The PDK used here is IHP SG13G2 with a modified .lib file: the timing, capacitance and power values were changed, while the .lef, .gds and wire RC files are unchanged. All results below are for the modified .lib, and differ from what the original PDK gives.

$ cat src/rtl/cjb_param_const_unit_v.sv
// cjb_param_const_unit_v: loadable constant bank with a 1-cycle registered read and {C,N,V,Z} flags.
// Define CJB_CONST_SEQ_EN to add the rotating sequence register (Seq_Mode/Seq_Step).
module cjb_param_const_unit_v #(
   parameter int WIDTH     = 8,
   parameter int NUM_CONST = 4,
   parameter int SEL_W     = 2
) (
   input  logic             Clock,
   input  logic             Reset,
   input  logic [SEL_W-1:0] Func_Sel,
   input  logic             Const_Req,
   input  logic             Ld_En,
   input  logic [SEL_W-1:0] Ld_Addr,
   input  logic [WIDTH-1:0] Ld_Data,
   input  logic             Seq_Mode,
   input  logic             Seq_Step,
   output logic             Const_Valid,
   output logic [WIDTH-1:0] Const_Result,
   output logic [3:0]       Const_CNVZ
);
   function automatic logic [WIDTH-1:0] rst_val(input int idx);
      logic [WIDTH-1:0] v;
      for (int b = 0; b < WIDTH; b++)
         v[b] = (idx == 3) || (idx == 1 && b % 2 == 0) || (idx == 2 && b % 2 == 1);
      return v;
   endfunction
   logic [WIDTH-1:0] bank_q [NUM_CONST];
   logic [WIDTH-1:0] bank_d [NUM_CONST];
   logic [WIDTH-1:0] rd, result_q;
   logic [3:0]       cnvz_q;
   logic             valid_q, bank_we;
`ifdef CJB_CONST_SEQ_EN
   logic [WIDTH-1:0] seq_q, seq_d;
   // A load in sequence mode targets the sequence register and wins over a step.
   always_comb
      seq_d = (Seq_Mode && Ld_En) ? Ld_Data :
              Seq_Step ? {seq_q[WIDTH-2:0], seq_q[WIDTH-1]} : seq_q;
   always_ff @(posedge Clock or posedge Reset)
      if (Reset) seq_q <= {{(WIDTH-1){1'b0}}, 1'b1};
      else       seq_q <= seq_d;
   assign bank_we = Ld_En & ~Seq_Mode;
   assign rd      = Seq_Mode ? seq_q : bank_q[Func_Sel];
`else
   logic unused_seq;
   assign unused_seq = Seq_Mode ^ Seq_Step;
   assign bank_we    = Ld_En;
   assign rd         = bank_q[Func_Sel];
`endif
   always_comb begin
      bank_d = bank_q;
      if (bank_we) bank_d[Ld_Addr] = Ld_Data;
   end
   // Read uses bank_q, so a same-edge load returns the old value.
   always_ff @(posedge Clock or posedge Reset)
      if (Reset) begin
         valid_q  <= 1'b0;
         result_q <= '0;
         cnvz_q   <= 4'b0001;
         for (int i = 0; i < NUM_CONST; i++) bank_q[i] <= rst_val(i);
      end else begin
         valid_q <= Const_Req;
         bank_q  <= bank_d;
         if (Const_Req) begin
            result_q <= rd;
            cnvz_q   <= {1'b0, rd[WIDTH-1], 1'b0, ~|rd};
         end
      end
   assign Const_Valid  = valid_q;
   assign Const_Result = result_q;
   assign Const_CNVZ   = cnvz_q;
endmodule

$ cat config.mk
export PLATFORM = ihp-sg13g2
export DESIGN_NAME = cjb_param_const_unit_v
export DESIGN_NICKNAME = d
export VERILOG_FILES = /design/src/rtl/cjb_param_const_unit_v.sv
export SDC_FILE = /design/constraint.sdc
export NUM_CORES = 1
export LEC_CHECK = 0
export BUFFER_PORTS_ARGS = -buffer_cell sg13g2_buf_2
export CAP_MARGIN = 20
export CORE_AREA = 18 18 112 115
export CTS_BUF_LIST = sg13g2_buf_4
export CTS_CLUSTER_SIZE = 6
export DETAILED_ROUTE_END_ITERATION = 16
export DIE_AREA = 0 0 130 133
export LIB_FILES = /design/modified/sg13g2_stdcell_typ_1p20V_25C.lib
export SLEW_MARGIN = 20
export SYNTH_ARGS = -nofsm -noshare
export SYNTH_HDL_FRONTEND = slang
export SYNTH_SLANG_ARGS = --single-unit
$ cat constraint.sdc
create_clock -name Clock -period 2.7 [get_ports Clock]
set_input_delay 0.54 -clock Clock [delete_from_list [all_inputs] [get_ports Clock]]
set_output_delay 0.54 -clock Clock [all_outputs]
set_load 0.01 [all_outputs]
$ cat ihp-sg13g2_excerpts/config.mk
# From ihp-sg13g2/config.mk (excerpt)
# A value set with ?= is a default, which the design's own settings replace.
export DONT_USE_CELLS += \
sg13g2_lgcp_1 \
sg13g2_sighold \
sg13g2_slgcp_1 \
sg13g2_dfrbp_2
export IO_PLACER_V ?= Metal2
export IO_PLACER_H ?= Metal3
export CORE_MARGIN ?= 17.5
export PLACE_DENSITY ?= 0.65
export MIN_ROUTING_LAYER    ?= Metal2
export MAX_ROUTING_LAYER    ?= Metal5
$ cat ihp-sg13g2_excerpts/tech.lef
# From ihp-sg13g2/lef/sg13g2_tech.lef (excerpt)
LAYER Metal1
  TYPE ROUTING ;
  DIRECTION HORIZONTAL ;
  PITCH 0.42 ;
  WIDTH 0.16 ;
END Metal1
LAYER Metal2
  TYPE ROUTING ;
  DIRECTION VERTICAL ;
  PITCH 0.48 ;
  WIDTH 0.20 ;
END Metal2
LAYER Metal3
  TYPE ROUTING ;
  DIRECTION HORIZONTAL ;
  PITCH 0.42 ;
  WIDTH 0.20 ;
END Metal3
LAYER Metal4
  TYPE ROUTING ;
  DIRECTION VERTICAL ;
  PITCH 0.48 ;
  WIDTH 0.20 ;
END Metal4
LAYER Metal5
  TYPE ROUTING ;
  DIRECTION HORIZONTAL ;
  PITCH 0.42 ;
  WIDTH 0.20 ;
END Metal5
# From ihp-sg13g2/lef/sg13g2_stdcell.lef (excerpt)
SITE CoreSite
  CLASS CORE ;
  SIZE 0.48 BY 3.78 ;
END CoreSite
$ cat ihp-sg13g2_excerpts/setRC.tcl
# From ihp-sg13g2/setRC.tcl (excerpt)
# kohm/um and pF/um, for estimates until the routed wires are extracted.
set_layer_rc -layer Metal2 -resistance 2.53519E-03 -capacitance 1.69121E-04
set_layer_rc -layer Metal3 -resistance 1.54329E-03 -capacitance 1.82832E-04
set_layer_rc -layer Metal4 -resistance 6.31424E-04 -capacitance 1.66454E-04
set_layer_rc -layer Metal5 -resistance 6.84051E-04 -capacitance 8.57431E-05
set_wire_rc -signal -resistance 2.07259E-03 -capacitance 1.73072E-04
set_wire_rc -clock -resistance 2.48603E-03 -capacitance 1.44812E-04
$ cat ihp-sg13g2_excerpts/modified/cells.lib
/* modified .lib: these are not the original PDK's values */
/* Excerpt of the modified library that the flow read. It holds, for a selection of cell families,
   the type with the most instances after synthesis of the first run. It also covers part of the
   worst setup path after synthesis of the first run. Some of that path's arcs have their delay
   table, with only the index points near the path's slews and loads. Where several tables fit an
   arc's edges, the slowest sets its delay; tables that set no delay on this path are left out. The
   other tables are samples, cut to their first index points. Other cells, attributes and tables are
   omitted. */
/* /design/modified/sg13g2_stdcell_typ_1p20V_25C.lib (modified) */
library (sg13g2_stdcell_typ_1p20V_25C) {
  delay_model : table_lookup;
  capacitive_load_unit (1,pf);
  leakage_power_unit : "1pW";
  time_unit : "1ns";
  voltage_unit : "1V";
  input_threshold_pct_fall : 50;
  input_threshold_pct_rise : 50;
  nom_voltage : 1.2;
  output_threshold_pct_fall : 50;
  output_threshold_pct_rise : 50;
  slew_lower_threshold_pct_fall : 20;
  slew_lower_threshold_pct_rise : 20;
  slew_upper_threshold_pct_fall : 80;
  slew_upper_threshold_pct_rise : 80;
  power_lut_template (POWER_7x7ds1) {
    variable_1 : input_transition_time;
    variable_2 : total_output_net_capacitance;
  }
  lu_table_template (TIMING_DELAY_7x7ds1) {
    variable_1 : input_net_transition;
    variable_2 : total_output_net_capacitance;
  }
  power_lut_template (passive_POWER_7x1ds1) {
    variable_1 : input_transition_time;
  }
  cell (sg13g2_a21oi_1) {
    area : 9.072;
    cell_leakage_power : 88.1473;
    pin (Y) {
      direction : "output";
      function : "!((A1*A2)+B1)";
      timing () {
        related_pin : "A1";
        timing_sense : negative_unate;
        timing_type : combinational;
        cell_rise (TIMING_DELAY_7x7ds1) {
          index_1 ("0.0186, 0.0966, 0.174");
          index_2 ("0.001, 0.0234");
          values ( \
            "0.0534776, 0.203721", \
            "0.0828185, 0.240725", \
            "0.0988797, 0.271835" \
          );
        }
      }
    }
    pin (A1) {
      direction : "input";
      capacitance : 0.00301392;
      rise_capacitance : 0.00298592;
      fall_capacitance : 0.00304192;
    }
    pin (A2) {
      direction : "input";
      capacitance : 0.00304949;
      rise_capacitance : 0.00309582;
      fall_capacitance : 0.00300316;
    }
    pin (B1) {
      direction : "input";
      capacitance : 0.00287829;
      rise_capacitance : 0.0029488;
      fall_capacitance : 0.00280779;
    }
  }
  cell (sg13g2_and4_1) {
    area : 14.5152;
    cell_leakage_power : 82.0309;
    pin (X) {
      direction : "output";
      function : "(A*B*C*D)";
      timing () {
        related_pin : "D";
        timing_sense : positive_unate;
        timing_type : combinational;
        cell_rise (TIMING_DELAY_7x7ds1) {
          index_1 ("0.0186, 0.0966");
          index_2 ("0.001, 0.0234");
          values ( \
            "0.236041, 0.37605", \
            "0.283276, 0.423933" \
          );
        }
      }
    }
    pin (A) {
      direction : "input";
      capacitance : 0.00248826;
      rise_capacitance : 0.00247422;
      fall_capacitance : 0.0025023;
    }
    pin (B) {
      direction : "input";
      capacitance : 0.00262058;
      rise_capacitance : 0.00265677;
      fall_capacitance : 0.00258438;
    }
    pin (C) {
      direction : "input";
      capacitance : 0.00261575;
      rise_capacitance : 0.00266172;
      fall_capacitance : 0.00256978;
    }
    pin (D) {
      direction : "input";
      capacitance : 0.00262411;
      rise_capacitance : 0.00267999;
      fall_capacitance : 0.00256822;
    }
  }
  cell (sg13g2_buf_1) {
    area : 7.2576;
    cell_leakage_power : 56.2617;
    pin (X) {
      direction : "output";
      function : "A";
    }
    pin (A) {
      direction : "input";
      capacitance : 0.00217285;
      rise_capacitance : 0.00220102;
      fall_capacitance : 0.00214469;
    }
  }
  cell (sg13g2_buf_16) {
    area : 45.36;
    pin (X) {
      direction : "output";
      function : "A";
      timing () {
        related_pin : "A";
        timing_sense : positive_unate;
        timing_type : combinational;
        cell_fall (TIMING_DELAY_7x7ds1) {
          index_1 ("0.0186, 0.0966");
          index_2 ("0.001, 0.3744");
          values ( \
            "0.0713289, 0.146403", \
            "0.113177, 0.189713" \
          );
        }
      }
    }
    pin (A) {
      direction : "input";
      capacitance : 0.0163679;
      rise_capacitance : 0.0166424;
      fall_capacitance : 0.0160934;
    }
  }
  cell (sg13g2_dfrbpq_1) {
    area : 48.9888;
    cell_leakage_power : 326.73;
    pin (Q) {
      direction : "output";
      function : "IQ";
      timing () {
        related_pin : "CLK";
        timing_sense : non_unate;
        timing_type : rising_edge;
        cell_rise (TIMING_DELAY_7x7ds1) {
          index_1 ("0.0186, 0.0966");
          index_2 ("0.001, 0.0234, 0.039");
          values ( \
            "0.19539, 0.276945, 0.33109", \
            "0.242354, 0.324627, 0.378918" \
          );
        }
      }
    }
    pin (CLK) {
      direction : "input";
      capacitance : 0.00318513;
      rise_capacitance : 0.00341475;
      fall_capacitance : 0.00291724;
      internal_power () {
        rise_power (passive_POWER_7x1ds1) {
          index_1 ("0.0186, 0.0966, 0.174");
          values ( \
            "0.0100526, 0.00970106, 0.00972508" \
          );
        }
      }
    }
    pin (D) {
      direction : "input";
      capacitance : 0.00163256;
      rise_capacitance : 0.00162096;
      fall_capacitance : 0.00164418;
    }
    pin (RESET_B) {
      direction : "input";
      capacitance : 0.00584966;
      rise_capacitance : 0.00586108;
      fall_capacitance : 0.00584014;
    }
    ff (IQ,IQN) {
      clear : "RESET_B'";
      clocked_on : "CLK";
      next_state : "D";
    }
  }
  cell (sg13g2_inv_1) {
    area : 5.4432;
    cell_leakage_power : 27.0914;
    pin (Y) {
      direction : "output";
      function : "!(A)";
      timing () {
        related_pin : "A";
        timing_sense : negative_unate;
        timing_type : combinational;
        cell_rise (TIMING_DELAY_7x7ds1) {
          index_1 ("0.0186, 0.0966");
          index_2 ("0.001, 0.0234");
          values ( \
            "0.0341374, 0.140929", \
            "0.0661234, 0.211449" \
          );
        }
      }
    }
    pin (A) {
      direction : "input";
      capacitance : 0.00355564;
      rise_capacitance : 0.00361981;
      fall_capacitance : 0.00349148;
    }
  }
  cell (sg13g2_mux2_1) {
    area : 18.144;
    cell_leakage_power : 125.633;
    pin (X) {
      direction : "output";
      function : "(!S*A0)+(S*A1)";
      internal_power () {
        related_pin : "S";
        rise_power (POWER_7x7ds1) {
          index_1 ("0.0186, 0.0966, 0.174");
          index_2 ("0.001, 0.0234");
          values ( \
            "0.0149767, 0.0156047", \
            "0.014826, 0.0154221", \
            "0.0147745, 0.0152538" \
          );
        }
      }
    }
    pin (A0) {
      direction : "input";
      capacitance : 0.00297519;
      rise_capacitance : 0.00302062;
      fall_capacitance : 0.00292975;
    }
    pin (A1) {
      direction : "input";
      capacitance : 0.00308653;
      rise_capacitance : 0.00313178;
      fall_capacitance : 0.00304128;
    }
    pin (S) {
      direction : "input";
      capacitance : 0.00540383;
      rise_capacitance : 0.00545335;
      fall_capacitance : 0.00535431;
    }
  }
  cell (sg13g2_mux4_1) {
    area : 38.1024;
    pin (X) {
      direction : "output";
      function : "(A0*(!S0*!S1))+(A1*(S0*!S1))+(A2*(!S0*S1))+(A3*(S0*S1))";
      timing () {
        related_pin : "S0";
        timing_sense : negative_unate;
        timing_type : combinational;
        when : "(A2 * !A3 * S1)";
        cell_rise (TIMING_DELAY_7x7ds1) {
          index_1 ("0.0186, 0.0966");
          index_2 ("0.001, 0.0234");
          values ( \
            "0.251364, 0.366655", \
            "0.304704, 0.420461" \
          );
        }
      }
    }
    pin (A0) {
      direction : "input";
      capacitance : 0.00297717;
      rise_capacitance : 0.00302369;
      fall_capacitance : 0.00293064;
    }
    pin (A1) {
      direction : "input";
      capacitance : 0.00295292;
      rise_capacitance : 0.00299659;
      fall_capacitance : 0.00290927;
    }
    pin (A2) {
      direction : "input";
      capacitance : 0.00297572;
      rise_capacitance : 0.0030204;
      fall_capacitance : 0.00293105;
    }
    pin (A3) {
      direction : "input";
      capacitance : 0.00304181;
      rise_capacitance : 0.00308523;
      fall_capacitance : 0.00299838;
    }
    pin (S0) {
      direction : "input";
      capacitance : 0.00882619;
      rise_capacitance : 0.0105188;
      fall_capacitance : 0.00713358;
    }
    pin (S1) {
      direction : "input";
      capacitance : 0.00536931;
      rise_capacitance : 0.00542843;
      fall_capacitance : 0.0053102;
    }
  }
  cell (sg13g2_nand2_1) {
    area : 7.2576;
    cell_leakage_power : 43.0602;
    pin (Y) {
      direction : "output";
      function : "!(A*B)";
    }
    pin (A) {
      direction : "input";
      capacitance : 0.00334768;
      rise_capacitance : 0.00339606;
      fall_capacitance : 0.0032993;
    }
    pin (B) {
      direction : "input";
      capacitance : 0.00345462;
      rise_capacitance : 0.00359139;
      fall_capacitance : 0.00331783;
    }
  }
  cell (sg13g2_nand4_1) {
    area : 10.8864;
    pin (Y) {
      direction : "output";
      function : "!(A*B*C*D)";
      timing () {
        related_pin : "C";
        timing_sense : negative_unate;
        timing_type : combinational;
        cell_fall (TIMING_DELAY_7x7ds1) {
          index_1 ("0.0186, 0.0966");
          index_2 ("0.001, 0.0234");
          values ( \
            "0.121952, 0.395956", \
            "0.161454, 0.442137" \
          );
        }
      }
    }
    pin (A) {
      direction : "input";
      capacitance : 0.00333039;
      rise_capacitance : 0.00336687;
      fall_capacitance : 0.00329391;
    }
    pin (B) {
      direction : "input";
      capacitance : 0.00349199;
      rise_capacitance : 0.0036041;
      fall_capacitance : 0.00337988;
    }
    pin (C) {
      direction : "input";
      capacitance : 0.00351372;
      rise_capacitance : 0.00364057;
      fall_capacitance : 0.00338688;
    }
    pin (D) {
      direction : "input";
      capacitance : 0.00347923;
      rise_capacitance : 0.00362067;
      fall_capacitance : 0.00333781;
    }
  }
  cell (sg13g2_nor2_1) {
    area : 7.2576;
    cell_leakage_power : 67.168;
    pin (Y) {
      direction : "output";
      function : "!(A+B)";
    }
    pin (A) {
      direction : "input";
      capacitance : 0.00440899;
      rise_capacitance : 0.00436766;
      fall_capacitance : 0.00445031;
    }
    pin (B) {
      direction : "input";
      capacitance : 0.00423264;
      rise_capacitance : 0.00433952;
      fall_capacitance : 0.00412574;
    }
  }
  cell (sg13g2_nor2b_1) {
    area : 9.072;
    pin (Y) {
      direction : "output";
      function : "!(A+!B_N)";
      timing () {
        related_pin : "B_N";
        timing_sense : positive_unate;
        timing_type : combinational;
        cell_fall (TIMING_DELAY_7x7ds1) {
          index_1 ("0.0186, 0.0966, 0.174");
          index_2 ("0.001, 0.0234");
          values ( \
            "0.0601073, 0.115177", \
            "0.0941703, 0.150445", \
            "0.115315, 0.17259" \
          );
        }
      }
    }
    pin (A) {
      direction : "input";
      capacitance : 0.00423905;
      rise_capacitance : 0.0043462;
      fall_capacitance : 0.00413189;
    }
    pin (B_N) {
      direction : "input";
      capacitance : 0.0032856;
      rise_capacitance : 0.00332939;
      fall_capacitance : 0.00324182;
    }
  }
  cell (sg13g2_o21ai_1) {
    area : 9.072;
    cell_leakage_power : 69.652;
    pin (Y) {
      direction : "output";
      function : "!((A1+A2)*B1)";
      timing () {
        related_pin : "A1";
        timing_sense : negative_unate;
        timing_type : combinational;
        cell_rise (TIMING_DELAY_7x7ds1) {
          index_1 ("0.0186, 0.0966, 0.174");
          index_2 ("0.001, 0.0234, 0.039");
          values ( \
            "0.10561, 0.353331, 0.522955", \
            "0.15065, 0.404531, 0.574602", \
            "0.179937, 0.448349, 0.619042" \
          );
        }
      }
      internal_power () {
        related_pin : "B1";
        rise_power (POWER_7x7ds1) {
          index_1 ("0.0186, 0.0966, 0.174");
          index_2 ("0.001, 0.0234");
          values ( \
            "0.00215767, 0.00281199", \
            "0.00196227, 0.00251127", \
            "0.00215119, 0.00232698" \
          );
        }
      }
    }
    pin (A1) {
      direction : "input";
      capacitance : 0.00397843;
      rise_capacitance : 0.00408773;
      fall_capacitance : 0.00386913;
    }
    pin (A2) {
      direction : "input";
      capacitance : 0.00394191;
      rise_capacitance : 0.0041625;
      fall_capacitance : 0.00372132;
    }
    pin (B1) {
      direction : "input";
      capacitance : 0.00378736;
      rise_capacitance : 0.00389355;
      fall_capacitance : 0.00368118;
    }
  }
  cell (sg13g2_tielo) {
    area : 7.2576;
    cell_leakage_power : 53.7986;
    pin (L_LO) {
      direction : "output";
      function : "0";
    }
  }
}
The following results are with the modified .lib, not the original.
### The excerpt's cells in the synthesized netlist of the first run

Instances and area:

| library cell | number | total area (um2) |
|---|---|---|
| dfrbpq_1 | 42 | 2057.5 |
| o21ai_1 | 22 | 199.6 |
| nand2_1 | 22 | 159.7 |
| inv_1 | 21 | 114.3 |
| mux2_1 | 13 | 235.9 |
| buf_1 | 9 | 65.3 |
| mux4_1 | 8 | 304.8 |
| nor2_1 | 7 | 50.8 |
| a21oi_1 | 5 | 45.4 |
| buf_16 | 1 | 45.4 |
| and4_1 | 1 | 14.5 |
| nand4_1 | 1 | 10.9 |
| nor2b_1 | 1 | 9.1 |
| tielo | 1 | 7.3 |
| other types (4) | 5 | 67.1 |
| total | 159 | 3387.5 |

### Slew, load and delay along the worst setup path after synthesis of the first run

Ideal clock, no wire load.

| start of the path | value |
|---|---|
| kind | input to register |
| input arrival | 0.5400 ns |

Arcs:

| library cell | timing arc | edge in and out | input slew (ns) | fanout | load (pF) | cell delay (ns) |
|---|---|---|---|---|---|---|
| buf_16 | A->X | fall->fall | 0.0000 | 8 | 0.0552 | 0.0722 |
| mux4_1 | S0->X | fall->rise | 0.0290 | 2 | 0.0068 | 0.2886 |
| and4_1 | D->X | rise->rise | 0.0714 | 1 | 0.0036 | 0.2846 |
| nand4_1 | C->Y | rise->fall | 0.0704 | 1 | 0.0032 | 0.1761 |
| nor2b_1 | B_N->Y | fall->fall | 0.1250 | 1 | 0.0016 | 0.1036 |

| at the end point | value |
|---|---|
| arrival | 1.4650 ns |
| data required time | 2.5512 ns |
| path slack | 1.0862 ns |

The following results are with the modified .lib, not the original.
==> summary.txt, run 1 <==
STA
  – RSZ-0062 raised after global routing: false
  – Final worst path period share: 59.5%
  – Setup TNS: 0 ps
  – Final min period: 1610 ps
  – Skew final: 5.17 ps
  – Fmax achieved: 622 MHz
  – Max-fanout violation count: 0
  – Final setup vio count: 0
  – Slew HR: 79.9%
  – Endpoints failing hold: 0
  – Worst-margin pin slew: 505 ps
  – Fin. max-slew vios: 0
  – Setup WS post-layout: 1090 ps

Routing
  – DR WL Metal4: 52 um
  – Drt wl/cell: 24.6 um
  – Antenna Nets Post-Route: 0
  – DRT Pass-1 Iters: 4
  – DR DRC count: 0
  – Vias per cell: 5.68
  – DRT iter0 DRCs: 55
  – Total wire length: 5.03 mm
  – WL Metal2: 2.57 mm
  – Vias: 1158
  – Metal3 wire len: 2.41 mm

Die
  – Initial Util: 38.3%
  – Core region area: 0.00885 mm^2
  – Io pins: 31
  – Die X: 130 um
  – Tapcells: 0
  – Row cnt: 25
  – DIE HEIGHT: 133 um
  – Die area: 0.0173 mm^2

Setup path
  – CP max-delay cell: mux4_1
  – Worst endpoint required time: 2820 ps
  – Critical path class: in -> reg
  – Worst setup path start: Func_Sel[1]
  – Worst-path maximum fanout: 8
  – CP endpoint kind: flip-flop
  – Largest stage delay, worst path: 360 ps
  – Crit path arrival time: 1730 ps
  – Worst-path cell chain: buf_2, mux4_1, and4_1, nand4_1, nor2b_1
  – RR Startpoint: bank_q[31]$_DFFE_PP0P_
  – Startpoint Class: input port

GRT
  – Largest net degree at the start of global routing: 9
  – Antenna violations before repair: 0
  – First-pass GRT wire length: 7.92 mm
  – Gr usage total: 4.33%
  – Vias in the first global route: 1298
  – Total gr overflow: 0

Clock tree
  – Hold_buf cts: 0
  – Setup Fix Bufs, Post-CTS: 0
  – TritonCTS clock tree: built
  – CTS sink cnt: 42
  – Clk slew on worst S/H paths: 50 ps
  – Clock Path Buffers: 2
  – CTS resizes: 0
  – CTS root buf: buf_4
  – CTS H-Tree Depth: 3
  – Worst skew pair latency: 260 ps
  – Num CTS Buffers: 9

Pwr
  – P_leak: 293 nW
  – Peak supply drop: 0.00231 V
  – Power Density: 372 mW/mm^2

Final layout
  – # diodes: 0
  – Most common cell after layout, fill and taps aside: dfrbpq_1
  – Final net count: 218
  – Layout cell share with drive strength beyond 1: 17.2%
  – Fillers: 545
  – Layout Utilization: 42.5%
  – Area Overhead vs Synth: 11.0%
  – Final Non-Filler Cells: 204
  – Most frequent cells in the layout: dfrbpq_1 (42), inv_1 (27), buf_2 (26)

Logic synthesis
  – Top cells by area, synth: dfrbpq_1 (61%), mux4_1 (9.0%), mux2_1 (7.0%)
  – Cell taking the most area after synthesis: dfrbpq_1
  – Synth Warn #: 1
  – Post-synth top area share: 60.7%
  – Post-Syn Instances: 159
  – Flops & latches, synth: 42
  – Mean post-synth cell area: 21.3 um^2
  – Sequential area share after synthesis: 60.7%
  – Synth unique cells: 18
  – Synthesized cell area: 0.00339 mm^2

Run
  – Max-cap viol count: 0

Placed design
  – Final GP Congestion: 0.488
  – I/O Buffers: 26
  – Dpl ws: 797 ps
  – Dpl cells: 189
  – HPWL after detailed placement: 3.89 mm

Run status
  – Outcome: complete, no violations

Hold path
  – Worst min path class: reg -> reg
  – Hold path start: Const_Result[5]$_DFFE_PP0P_
[synth_stat cells]
cell type and instances:
dfrbpq_1 42, mux2_1 13, nand3b_1 2, mux4_1 8, a21oi_1 5, buf_1 9, nor2_1 7, nor3_1 1
tielo 1, inv_1 21, buf_8 1, nand3_1 1, buf_16 1, and4_1 1, nor2b_1 1, nand4_1 1
o21ai_1 22, nand2_1 22
[worst max-delay path, delay by kind of cell]
kind / cells / cell delay [ps]
muxes: 1 / 360
and+or+nand+nor: 3 / 620
buffers and inverters: 1 / 220
[report_power, final]
| group | internal (mW) | total, mW | switching (mW) |
|---|---|---|---|
| Sequential | 0.873 | 0.905 | 0.0323 |
| Clock | 0.149 | 0.298 | 0.149 |
| Combinational | 0.116 | 0.197 | 0.0804 |
| Total | 1.14 | 1.40 | 0.261 |
[flip-flops by register name (all words and copies together) (netlist names)]
name          flops
bank_q           32
Const_Result      8
Const_CNVZ        1
Const_Valid       1
[kinds of logic after synthesis]
group,synth area share [%]
AND/OR/NAND/NOR,8.52
other,0.214
AO/OA/AOI/OAI,7.23
multiplexers,16.0
flip-flops,60.7
buffers and inverters,7.34
[per-stage QoR]
step	hold slack (ps)	power [mW]	cell area (um^2)
final	370	1.40	3760
after global routing	412	1.47	3760
after CTS	373	1.41	3760
after detailed placement	353	1.12	3600
after global placement	352	1.11	3600
after floorplan	350	1.06	3390
[final cells by class]
| type | instances | area, um^2 | area share [%] |
|---|---|---|---|
| sequential | 42 | 2060 | 54.7 |
| clock buffer | 9 | 131 | 3.47 |
| tie | 2 | 14.5 | 0.386 |
| inverter | 21 | 114 | 3.04 |
| multi-input combinational | 84 | 1070 | 28.6 |
| clock inverter | 6 | 32.7 | 0.868 |
| timing repair buffer | 40 | 337 | 8.97 |
[layer usage]
metal	global-route usage (%)	vias to the layer above	part of all wire [%]
Metal2	10.2	496	51
Metal1	-	652	-
Metal3	7.44	10	48
Metal5	0	-	0
Metal4	0.0278	0	1.0
[path summary, 6_finish.rpt]
kind                       cells after the start                           to  slack, ps
hold / removal                                 2  Const_Result[5]$_DFFE_PP0P_        370
setup / recovery                               5    Const_CNVZ[0]$_DFFE_PP1P_       1090
hold reg to reg                                2  Const_Result[5]$_DFFE_PP0P_        370
max in group asynchronous                      4       bank_q[18]$_DFFE_PP1P_       1470
min in group asynchronous                      2        Const_Valid$_DFF_PP0_        690
setup reg to reg                               5    Const_CNVZ[0]$_DFFE_PP1P_       1340
Power figures use the tool's default switching activity.
==> inputs of run 2 (changes only) <==
- ABC_AREA: not set -> 1
- CORE_AREA: 18 18 112 115 -> 18 18 115 118
- DIE_AREA: 0 0 130 133 -> 0 0 133 136
- clock period: 2.7 -> 1.6 ns (I/O delays scaled with it)
The following results are with the modified .lib, not the original.
==> run 2 against run 1 <==
Clock skew down 1.1 ps. Worst hold slack lost 170 ps. Critical endpoint unchanged. Largest power group unchanged. Die area is 4.6% higher. Combinational power rose by 66%. Power is 68% higher.
==> summary.txt, run 2 <==
Pwr
  – Pwr Total: 2.34 mW (+68%)
  – P_leak: 316 nW (+7.8%)
  – Power Density: 580 mW/mm^2 (+56%)
  – Peak supply drop: 0.00369 V (+60%)

Die
  – DIE HEIGHT: 136 um (+2.3%)
  – Die area: 0.0181 mm^2 (+4.6%)
  – Row cnt: 26 (+4.0%)
  – Tapcells: 0 (unchanged)
  – Initial Util: 38.1% (-0.16 points)
  – Core region area: 0.00948 mm^2 (+7.2%)
  – Io pins: 31 (unchanged)
  – Die X: 133 um (+2.3%)

STA
  – Setup WS post-layout: 466 ps (-626 ps)
  – Fin. max-slew vios: 0 (unchanged)
  – Max-fanout violation count: 0 (unchanged)
  – Worst-margin pin slew: 287 ps (-218 ps)
  – Min Hold Slack: 202 ps (-168 ps)
  – Slew HR: 88.5% (+8.7 points)
  – Fmax achieved: 882 MHz
  – Endpoints failing hold: 0 (unchanged)
  – Final setup vio count: 0 (unchanged)
  – RSZ-0062 raised after global routing: false
  – Final min period: 1130 ps
  – Setup TNS: 0 ps (unchanged)
  – Final worst path period share: 70.9%
  – Skew final: 4.07 ps (-1.10 ps)

Routing
  – DR DRC count: 0 (unchanged)
  – DRT Pass-1 Iters: 4 (unchanged)
  – Vias: 1434 (+24%)
  – Vias per cell: 5.52 (-2.8%)
  – Antenna Nets Post-Route: 0 (unchanged)
  – Total wire length: 5.72 mm (+14%)
  – Drt wl/cell: 22.0 um (-11%)
  – DRT iter0 DRCs: 38 (-31%)

Logic synthesis
  – Top cells by area, synth: dfrbpq_1 (57%), nor2_1 (9.4%), a21oi_1 (7.8%)
  – Post-Syn Instances: 206 (+30%)
  – Mean post-synth cell area: 17.6 um^2 (-18%)
  – Synthesized cell area: 0.00362 mm^2 (+6.7%)
  – Count leader, synth: nor2_1
  – Flops & latches, synth: 42 (unchanged)
  – Synth unique cells: 21 (+3)
  – Most common library cells after synthesis: nor2_1 (47), dfrbpq_1 (42), a21oi_1 (31)
  – Sequential area share after synthesis: 56.9% (-3.8 points)
  – Cell taking the most area after synthesis: dfrbpq_1
  – Post-synth top area share: 56.9% (-3.8 points)
  – Synth Warn #: 1 (unchanged)
  – Prevailing post-synth register cell: dfrbpq_1

Clock tree
  – CTS root buf: buf_4
  – Clk slew on worst S/H paths: 50 ps (about the same)
  – Hold_buf cts: 0 (unchanged)
  – Clock Path Buffers: 2 (unchanged)
  – TritonCTS clock tree: built
  – CTS resizes: 0 (unchanged)
  – Num CTS Buffers: 9 (unchanged)
  – Worst skew pair latency: 270 ps (about the same)
  – CTS H-Tree Depth: 3 (unchanged)
  – CTS sink cnt: 42 (unchanged)
  – Setup Fix Bufs, Post-CTS: 0 (unchanged)

Setup path
  – Worst endpoint required time: 1720 ps (-1100 ps)
  – Worst-path maximum fanout: 7 (-1)
  – CP delay by family, top: simple AND/OR/NAND/NOR gates
  – Startpoint Class: input port
  – CP max-delay cell: buf_1
  – Critical path class: in -> reg
  – CP endpoint kind: flip-flop
  – Largest stage delay, worst path: 140 ps (-220 ps)
  – Crit path buf inv count: 3 (+2)
  – Worst-path cell chain: buf_2, inv_4, buf_1, nor2b_1, nor3_1, nor2_2, nand2_2, nor3_2, a21oi_1
  – Crit path arrival time: 1250 ps (-480 ps)

GRT
  – Total gr overflow: 0 (unchanged)
  – First-pass GRT wire length: 9.15 mm (+16%)
  – Vias in the first global route: 1552 (+20%)
  – Gr usage total: 4.83% (+0.50 points)
  – Largest net degree at the start of global routing: 9 (unchanged)
  – Antenna violations before repair: 0 (unchanged)

Run
  – Max-cap viol count: 0 (unchanged)

Final layout
  – Most frequent cells in the layout: nor2_1 (47), dfrbpq_1 (42), a21oi_1 (31)
  – Most common cell after layout, fill and taps aside: nor2_1
  – Top reg by flops: bank_q
  – # diodes: 0 (unchanged)
  – Layout Utilization: 42.7% (+0.13 points)
  – Final net count: 274 (+26%)
  – Fillers: 593 (+8.8%)
  – Area Overhead vs Synth: 11.8%
  – Layout cell share with drive strength beyond 1: 23.1% (+5.9 points)
  – Max reg flops: 32 (unchanged)

Placed design
  – HPWL after detailed placement: 4.38 mm (+13%)
  – Dpl ws: 166 ps (-631 ps)
  – Final GP Congestion: 0.455 (-6.7%)
  – I/O Buffers: 26 (unchanged)

Hold path
  – Worst min path class: in -> reg

Run status
  – Outcome: complete, no violations
-- run 2: where the power goes --
part,switching (mW),total (mW),internal (mW)
Combinational,0.156,0.327,0.172
Clock,0.260,0.512,0.252
Sequential,0.0598,1.50,1.45
-- run 2: worst reg2reg max path: cells and delay by family, from the launching register on --
kind	cells	stage delay [ps]
simple gates	5	510
compound gates	1	80
flops	1	240
-- run 2: kinds of logic (layout without fill, tap and decap cells) --
kind of cell / after synthesis / in the layout / share of synthesized area (%)
flops: 42 / 42 / 56.9
other cells: 1 / 2 / 0.201
simple gates: 87 / 87 / 20.5
mux: 9 / 9 / 4.52
buf+inv: 27 / 80 / 7.07
compound gates: 40 / 40 / 10.8
-- run 2: final timing paths --
path | slack, ps | startpoint | depth (start not counted) | end
hold reg to reg | 380 | Const_Result[2]$_DFFE_PP0P_ | 2 | Const_Result[2]$_DFFE_PP0P_
hold / removal | 200 | Const_Req | 1 | Const_Valid$_DFF_PP0_
setup / recovery | 470 | Func_Sel[0] | 9 | Const_CNVZ[0]$_DFFE_PP1P_
setup reg to reg | 610 | bank_q[11]$_DFFE_PP1P_ | 6 | Const_CNVZ[0]$_DFFE_PP1P_
max in group asynchronous | 710 | Reset | 4 | bank_q[30]$_DFFE_PP0P_
min in group asynchronous | 400 | Reset | 2 | bank_q[3]$_DFFE_PP1P_
-- run 2: layout make-up --
class                           instances  area [um^2]  area share (%)
Clock inverter                          6         32.7           0.808
Multi-Input combinational cell        136         1300            32.0
Sequential cell                        42         2060            50.9
Clock buffer                            9          131            3.23
Inverter                               14         90.7            2.24
Tie cell                                2         14.5           0.359
Timing Repair Buffer                   51          423            10.5
-- run 2: stage by stage --
| stage | instances | instance area (um^2) |
|---|---|---|
| 2_1_floorplan | 207 | 3630 |
| 3_3_place_gp | 245 | 3880 |
| 3_5_place_dp | 245 | 3880 |
| 4_1_cts | 260 | 4040 |
| 5_1_grt | 260 | 4040 |
| 6_report | 260 | 4040 |
-- run 2: metal layers --
metal / vias to the layer above / wire length, um / GRT usage, %
Metal1: 799 / - / -
Metal2: 617 / 2830 / 11.4
Metal3: 18 / 2780 / 8.34
Metal4: 0 / 107 / 0
Metal5: - / 0 / 0
==> inputs of run 3 (changes only) <==
- clock period: 1.6 -> 0.98 ns (I/O delays scaled with it)
The following results are with the modified .lib, not the original.
==> run 3 against run 2 <==
Worst setup slack worse by 440 ps. Clock power up 63%. Sequential power rose by 65%. Clock-buffer cell count unchanged. Largest cell class unchanged. Cell count rose by 5.0%. Critical path type is now reg -> reg.
==> summary.txt, run 3 (same netlist as run 2, synthesis figures left out) <==
Run status
  – Outcome: complete, no violations

STA
  – RSZ-0062 raised after global routing: true
  – Skew final: 5.63 ps (+1.56 ps)
  – Final min period: 949 ps
  – Final setup vio count: 0 (unchanged)
  – Slew HR: 93.3% (+4.7 points)
  – Fin. max-slew vios: 0 (unchanged)
  – Worst-margin pin slew: 169 ps (-118 ps)
  – Endpoints failing hold: 0 (unchanged)
  – Max-fanout violation count: 0 (unchanged)
  – Final worst path period share: 96.9%
  – Setup WS post-layout: 30.6 ps (-435 ps)
  – Fmax achieved: 1050 MHz
  – Min Hold Slack: 102 ps (-99.9 ps)

Setup path
  – CP max-delay cell: dfrbpq_1
  – Reg-to-Reg End: Const_CNVZ[0]$_DFFE_PP1P_
  – Startpoint Class: flip-flop
  – Critical path class: reg -> reg
  – CP delay by family, top: simple AND/OR/NAND/NOR gates
  – Worst endpoint required time: 1090 ps (-630 ps)
  – Most used cell, CP: nor2_2
  – CP endpoint kind: flip-flop
  – RR Startpoint: bank_q[9]$_DFFE_PP1P_
  – R2R cell count: 7 (+1)
  – Worst-path cell chain: nor2_1, nor2_2, nor2b_1, nor2_2, nand2_2, nor3_2, a21oi_1
  – Largest stage delay, worst path: 260 ps (+120 ps)
  – Crit path arrival time: 1060 ps (-190 ps)
  – Worst-path maximum fanout: 2 (-5)
  – Crit path buf inv count: 0 (-3)
  – Reg2Reg Setup Slack: 30 ps (-580 ps)

Routing
  – Metal3 wire len: 2.81 mm (+1.0%)
  – Antenna Nets Post-Route: 0 (unchanged)
  – Vias: 1472 (+2.6%)
  – Vias per cell: 5.39 (-2.2%)
  – Total wire length: 6.01 mm (+5.1%)
  – DR DRC count: 0 (unchanged)
  – DR WL Metal4: 81 um (-24%)
  – WL Metal2: 3.12 mm (+10%)
  – DRT Pass-1 Iters: 4 (unchanged)
  – Drt wl/cell: 22.0 um (about the same)
  – DRT iter0 DRCs: 80 (+110%)

Pwr
  – Peak supply drop: 0.00420 V (+14%)
  – Power Density: 904 mW/mm^2 (+56%)
  – Pwr Total: 3.92 mW (+67%)
  – P_leak: 305 nW (-3.4%)

GRT
  – Largest net degree at the start of global routing: 9 (unchanged)
  – Vias in the first global route: 1616 (+4.1%)
  – Total gr overflow: 0 (unchanged)
  – Gr usage total: 5.01% (+0.19 points)
  – First-pass GRT wire length: 9.70 mm (+6.0%)
  – Antenna violations before repair: 0 (unchanged)

Hold path
  – Hold Path Sink: bank_q[7]$_DFFE_PP1P_
  – Worst min path class: in -> reg
  – Hold path start: Ld_Data[7]
  – Hold depth: 2 (+1)

Final layout
  – Most common cell after layout, fill and taps aside: nor2_1
  – Most frequent cells in the layout: nor2_1 (46), dfrbpq_1 (34), buf_2 (34)
  – Max reg flops: 32 (unchanged)
  – Fillers: 566 (-4.6%)
  – Layout cell share with drive strength beyond 1: 32.6% (+9.5 points)
  – Final Non-Filler Cells: 273 (+5.0%)
  – # diodes: 0 (unchanged)
  – Final net count: 287 (+4.7%)
  – Area Overhead vs Synth: 20.0%
  – Top reg by flops: bank_q

Die
  – Io pins: 31 (unchanged)
  – Initial Util: 38.1% (unchanged)
  – Row cnt: 26 (unchanged)
  – Core region area: 0.00948 mm^2 (unchanged)
  – Die area: 0.0181 mm^2 (unchanged)
  – Tapcells: 0 (unchanged)
  – Die X: 133 um (unchanged)
  – DIE HEIGHT: 136 um (unchanged)

Clock tree
  – Num CTS Buffers: 9 (unchanged)
  – CTS root buf: buf_4
  – CTS H-Tree Depth: 3 (unchanged)
  – Hold_buf cts: 0 (unchanged)
  – Worst skew pair latency: 260 ps (about the same)
  – CTS sink cnt: 42 (unchanged)
  – TritonCTS clock tree: built
  – Clock Path Buffers: 2 (unchanged)
  – Clk slew on worst S/H paths: 60 ps (about the same)

Placed design
  – Final GP Congestion: 0.454 (-0.29%)
  – Dpl cells: 256 (+4.5%)
  – HPWL after detailed placement: 4.69 mm (+7.1%)
  – I/O Buffers: 26 (unchanged)
  – Dpl ws: -206 ps (-372 ps)

Run
  – Max-cap viol count: 0 (unchanged)
## run 3: cell types whose count changed in the layout (fill, tap and decap cells not counted), sizes merged
cell,change
buf,+13
## run 3: timing repair
| item | in CTS | in global routing |
|---|---|---|
| endpoints found under the setup margin | 1 | 3 |
| setup buffers | 0 | 2 |
| pin swaps | 0 | 4 |
| gates resized for setup | 1 | 11 |
## run 3: report_power, final
part / total, mW / switching, mW / internal (mW)
registers: 2.48 / 0.109 / 2.37
logic: 0.606 / 0.270 / 0.336
clock network: 0.834 / 0.423 / 0.411
total: 3.92 / 0.802 / 3.12
## run 3: stage by stage
step | area [um^2] | utilization (%) | TNS [ps]
6_report | 4340 | 45.8 | 0
5_1_grt | 4340 | 45.8 | -70.7
3_5_place_dp | 4130 | 43.6 | -1290
3_3_place_gp | 4130 | 43.6 | -997
2_1_floorplan | 3630 | - | 0
4_1_cts | 4300 | 45.4 | 0
## run 3: layout make-up
class	instances	area, um^2	share of cell area (%)
clock inverters	6	32.7	0.753
tie cells	2	14.5	0.335
repair buffers	64	686	15.8
multi-input cells	136	1310	30.1
inverters	14	96.2	2.22
flip-flops and latches	42	2070	47.8
clock buffers	9	131	3.01
## run 3: metal layers
metal / GRT usage, % / share of wire (%) / vias to the layer above
Metal1: - / - / 827
Metal2: 12.4 / 52 / 632
Metal3: 8.24 / 47 / 13
Metal4: 0 / 1.3 / 0
Metal5: 0 / 0 / -
## run 3: how the worst max path moves through the flow
stage               cells past startpoint                   endpoint                    from  slack (ps)
finish                                  7  Const_CNVZ[0]$_DFFE_PP1P_   bank_q[9]$_DFFE_PP1P_          30
global route                            6  Const_CNVZ[0]$_DFFE_PP1P_  bank_q[14]$_DFFE_PP0P_         -60
CTS                                     6  Const_CNVZ[0]$_DFFE_PP1P_  bank_q[16]$_DFFE_PP1P_         0.3
detailed placement                      9  Const_CNVZ[0]$_DFFE_PP1P_             Func_Sel[0]        -210
global placement                        8  Const_CNVZ[0]$_DFFE_PP1P_             Func_Sel[0]        -190
floorplan                               7  Const_CNVZ[0]$_DFFE_PP1P_             Func_Sel[1]          40
